### src/rtl/data_mem_mp.sv
// data_mem_mp: WIDTH x DEPTH data memory with one write port and two read ports.
// After reset, and again on InitReq, a clear engine sweeps every word to
// INIT_VALUE. Busy is high and writes are ignored while the sweep runs.
// Reads are combinational (REG_READ=0) or registered with write-first bypass
// (REG_READ=1).
module data_mem_mp #(
    parameter int              WIDTH      = 8,
    parameter int              DEPTH      = 256,
    parameter int              ADDR_W     = $clog2(DEPTH),
    parameter int              REG_READ   = 0,
    parameter logic [WIDTH-1:0] INIT_VALUE = '0
) (
    input  logic              Clk,
    input  logic              Reset,
    input  logic              InitReq,
    input  logic              WriteEn,
    input  logic [ADDR_W-1:0] WriteAddr,
    input  logic [WIDTH-1:0]  WriteData,
    input  logic [ADDR_W-1:0] ReadAddrA,
    input  logic [ADDR_W-1:0] ReadAddrB,
    output logic [WIDTH-1:0]  ReadDataA,
    output logic [WIDTH-1:0]  ReadDataB,
    output logic              Busy,
    output logic              InitDone
);

    typedef enum logic {
        CLEAR = 1'b0,
        READY = 1'b1
    } state_t;

    // DEPTH extended by one bit so the range check also works when DEPTH is a
    // power of two and does not fit in ADDR_W bits.
    localparam logic [ADDR_W:0]   DEPTH_EXT = (ADDR_W + 1)'(DEPTH);
    localparam logic [ADDR_W-1:0] LAST_ADDR = ADDR_W'(DEPTH - 1);

    state_t            state;
    state_t            state_next;
    logic [ADDR_W-1:0] count;
    logic [ADDR_W-1:0] count_next;
    logic              init_done;
    logic              sweep_last;
    logic              write_ok;
    logic              a_in_range;
    logic              b_in_range;
    logic [WIDTH-1:0]  raw_a;
    logic [WIDTH-1:0]  raw_b;

    logic [WIDTH-1:0]  core [DEPTH];

    assign sweep_last = (state == CLEAR) && (count == LAST_ADDR);
    assign a_in_range = {1'b0, ReadAddrA} < DEPTH_EXT;
    assign b_in_range = {1'b0, ReadAddrB} < DEPTH_EXT;
    // Out-of-range writes (only possible with non-power-of-two DEPTH) are dropped.
    assign write_ok   = (state == READY) && WriteEn && ({1'b0, WriteAddr} < DEPTH_EXT);

    // Next-state and clear-counter logic.
    always_comb begin
        // NOTE: every output of this block gets a default first, so no path
        // leaves a signal unassigned and no latch is inferred.
        state_next = state;
        count_next = count;
        case (state)
            CLEAR: begin
                count_next = count + 1'b1;
                if (sweep_last) begin
                    state_next = READY;
                    count_next = '0;
                end
            end
            READY: begin
                if (InitReq) begin
                    state_next = CLEAR;
                    count_next = '0;
                end
            end
            default: begin
                state_next = CLEAR;
                count_next = '0;
            end
        endcase
    end

    // State register, sweep counter and the one-cycle completion pulse.
    always_ff @(posedge Clk or negedge Reset) begin
        // NOTE: sequential state uses non-blocking assignments so every
        // register samples pre-edge values regardless of block ordering.
        if (!Reset) begin
            state     <= CLEAR;
            count     <= '0;
            init_done <= 1'b0;
        end else begin
            state     <= state_next;
            count     <= count_next;
            init_done <= sweep_last;
        end
    end

    // Storage array: the sweep owns the write port while clearing.
    always_ff @(posedge Clk) begin
        // NOTE: the array has no reset; its contents are defined by the sweep,
        // which keeps it mappable onto plain RAM.
        if (state == CLEAR) begin
            core[count] <= INIT_VALUE;
        end else if (write_ok) begin
            core[WriteAddr] <= WriteData;
        end
    end

    assign raw_a    = a_in_range ? core[ReadAddrA] : INIT_VALUE;
    assign raw_b    = b_in_range ? core[ReadAddrB] : INIT_VALUE;
    assign Busy     = (state == CLEAR);
    assign InitDone = init_done;

    generate
        if (REG_READ == 0) begin : g_comb_read
            // A same-cycle write is seen only after the edge: old data here.
            assign ReadDataA = Busy ? INIT_VALUE : raw_a;
            assign ReadDataB = Busy ? INIT_VALUE : raw_b;
        end else begin : g_reg_read
            logic [WIDTH-1:0] q_a;
            logic [WIDTH-1:0] q_b;

            // Registered read data with write-first bypass on address match.
            always_ff @(posedge Clk or negedge Reset) begin
                if (!Reset) begin
                    q_a <= '0;
                    q_b <= '0;
                end else if (state == CLEAR) begin
                    q_a <= INIT_VALUE;
                    q_b <= INIT_VALUE;
                end else begin
                    q_a <= (write_ok && (WriteAddr == ReadAddrA)) ? WriteData : raw_a;
                    q_b <= (write_ok && (WriteAddr == ReadAddrB)) ? WriteData : raw_b;
                end
            end

            assign ReadDataA = Busy ? INIT_VALUE : q_a;
            assign ReadDataB = Busy ? INIT_VALUE : q_b;
        end
    endgenerate

endmodule

### config.mk
export PLATFORM = ihp-sg13g2
export DESIGN_NAME = data_mem_mp
export DESIGN_NICKNAME = d
export VERILOG_FILES = /design/src/rtl/data_mem_mp.sv
export SDC_FILE = /design/constraint.sdc
export NUM_CORES = 2
export LEC_CHECK = 0
export ABC_AREA = 1
export BUFFER_PORTS_ARGS = -buffer_cell sg13g2_buf_2
export CORE_ASPECT_RATIO = 1.2
export CORE_UTILIZATION = 40
export DETAILED_ROUTE_END_ITERATION = 8
export SYNTH_ARGS = -nofsm -noshare
export SYNTH_HDL_FRONTEND = slang
export SYNTH_SLANG_ARGS = --single-unit
### constraint.sdc
create_clock -name Clk -period 2.14 [get_ports Clk]
set_input_delay 0.428 -clock Clk [delete_from_list [all_inputs] [get_ports Clk]]
set_output_delay 0.428 -clock Clk [all_outputs]
set_load 0.02 [all_outputs]
==> results.md <==
* Outcome: complete, but fails checks
* Failing checks: fanout limit, setup timing
* Setup TNS at -11.71 ns
* Core region area at 599000 µm²
* Setup Skew at 0.0292 ns
* Clock latency on the worst-skew pair at 0.47 ns
* Metal4 WL at 66000 µm
* H-Tree Depth at 6
* Worst-margin pin slew at 0.389 ns
* Post-DR vias/cell at 6.28
* MaxCap Viol Count at 0
* Routed wire length at 673000 µm
* #FFs+latches synth at 2058
* Slew Viols, Final at 0
* Worst relative slew slack at 0.845
* Crit path max fanout at 8
* Crit path depth at 17
* Most frequent cells in the layout: 3728 x nand2_1, 3361 x o21ai_1, 2385 x nand3_1
* First-pass detailed-route iteration total at 5
* Nets at 20800
* DRT antenna net count at 0
* FMAX at 0.344 GHz
* Fin crit share at 1.36
* Crit-path slowest cell: buf_1
* CP top delay family: buffers and inverters
* Total die area at 657000 µm²
* Sequential cell area fraction in the yosys report at 0.419
* First-pass GRT wire length at 960000 µm
* Setup-failing EPs final at 17
* Worst R2R Path Depth at 31
* Pin count of the biggest net entering global routing at 9
* Most common cell after layout, fill and taps aside: nand2_1
* Hold Crit Class: in2reg
* Synth Instances at 16600
* Rows at 224
* Final hold viol count at 0
* Area grow syn2layout at 17.3%
* Placer congestion estimate at 0.546
* Per-cell routed wire length at 32.3 µm
* CP required at 1.71 ns
* Vias at 131000
* WP buf/inv at 8
* Synth warn at 1
* CTS sink count at 2058
* Vias in the first global route at 121000
* Hold Path Depth at 4
* Initial antenna violation count at 2
* Clock slew at reported path FFs at 0.02 ns
* Setup CP Type: in2out
* Mapped cell area at 240000 µm²
* Largest area contributor in the netlist: dfrbpq_1
* Slowest stage delay, CP at 0.26 ns
* CP Capture Type: output port
* CTS buffer count at 331
* Post-layout min period at 2.91 ns
* # DRC at 0
* Fillers at 35900
* Max-fanout violation count at 1
* Element type at the critical path start: input pin
* WL Metal2 at 320000 µm
* Worst EP arrival at 2.48 ns
* Crit path cell chain: buf_8, inv_2, buf_2, buf_1, buf_1, buf_1, buf_1, a21oi_1, o21ai_1, nand3_1, a21oi_1, o21ai_1, nand3_1, nand3_1, nand3_1, nor2b_2, buf_8
* Tapcells at 0
* Overflow after GRT at 0
* DR WL Metal3 at 285000 µm
* Share of the synthesized area in the top cell type at 0.419
* DP HPWL at 530000 µm
* GRT Util Overall at 0.127
* CTS tree: done
* CTS root buffer: buf_16
* Maximum vdd drop at 20.5 mV
* Initial drt markers at 11000
* Pwr dens at 357 nW/µm²
* Initial Utilization at 0.401
* Port Buffers at 53
* Synthesized area per cell at 14.5 µm²
* Leak Pwr at 21400 nW
* Die width at 743 µm
* Clk buf depth at 4
* Ratio of cells with drive above 1 in the final layout at 0.123
* Top cells by area, synth: dfrbpq_1 42%, o21ai_1 13%, nand2_1 11%, nand3_1 9.0%, buf_8 6.6%
* Final worst setup slack at -0.770 ns
* Count of boundary I/O pins at 54
* Die H at 884 µm
* Netlist cell types at 24
* RSZ-0062 raised after global routing: true
* Post-route total power at 101 mW
area by class of cell:
class | count | area (µm²) | share of cell area
sequential | 2058 | 101000 | 0.358
multi-input combinational | 11700 | 99700 | 0.354
timing repair buffer | 3561 | 44600 | 0.158
clock buffer | 346 | 15700 | 0.0557
tie | 2048 | 14900 | 0.0527
inverter | 1113 | 6170 | 0.0219
antenna | 6 | 32.7 | 0.000116
clock inverter | 1 | 5.44 | 0.0000193
cells in the mapped netlist:
library cell  count
nand2_1        3771
o21ai_1        3361
nand3_1        2385
dfrbpq_1       2058
a21oi_1        1263
inv_1          1098
buf_8           677
buf_4           445
nand2b_1        290
buf_1           251
nand2_2         232
nor2_1          216
buf_2           199
buf_16          177
nand3b_1         50
nor3_1           38
nor2_2           30
nor2b_1          17
a21o_1           11
inv_2             8
inv_4             7
a22oi_1           4
a21oi_2           1
tiehi             1
through the flow:
stage               setup WS [ns]  area, µm²   util  hold slack, ns  instances
floorplan                   0.179     255000      -           0.266      18600
global placement            -1.33     260000  0.435           0.277      20300
detailed placement          -1.44     261000  0.435           0.280      20400
CTS                        -0.828     280000  0.468          0.0351      20800
global route               -0.934     282000  0.471          0.0562      20800
finish                     -0.770     282000  0.471           0.253      20800
path summary, 6_finish.rpt:
check,from,slack (ns),to
min in group asynchronous,Reset,0.54,InitDone$_DFF_PN0_
max in group asynchronous,Reset,1.30,count[5]$_DFFE_PN0P_
worst min-delay path,InitReq,0.25,count[7]$_DFFE_PN0P_
worst max register to register,core[221][2]$_DFFE_PP_,-0.40,core[221][2]$_DFFE_PP_
worst min register to register,core[65][6]$_DFFE_PP_,0.28,core[65][6]$_DFFE_PP_
worst max-delay path,ReadAddrB[0],-0.77,ReadDataB[6]
sequential cells by signal, indices dropped and copies added (netlist names):
register / flops
InitDone: 1
core: 2048
count: 8
state: 1
logic make-up (layout without fill, tap and decap cells):
kind of cell | Yosys count | after routing | synth area share
AO/OA/AOI/OAI | 4640 | 4640 | 0.175
AND/OR/NAND/NOR | 7029 | 7029 | 0.238
flip-flops | 2058 | 2058 | 0.419
buffers and inverters | 2862 | 5021 | 0.167
other | 1 | 2054 | 0.0000302
tightest hold or removal path: stages:
cell	delay, ns
buf_2	0.08
o21ai_1	0.08
nand2_1	0.05
a21oi_1	0.03
power breakdown:
part           switching [mW]  internal, mW
logic                    7.47          4.29
clock network            12.7          23.5
registers               0.119          52.5
per-layer routing:
metal | track usage | up-vias | part of all wire
Metal2 | 0.308 | 60500 | 0.48
Metal4 | 0.0147 | 167 | 0.098
Metal1 | - | 63100 | -
Metal5 | 0.000428 | - | 0.0025
Metal3 | 0.194 | 6878 | 0.42
what timing repair did:
item,CTS,global route
hold endpoints to repair,2,0
pin swaps,234,186
hold buffers,1,0
gates resized for setup,527,183
setup endpoints to repair,16,161
setup buffers,109,40
Note: power is estimated with default switching activity, not from simulation.
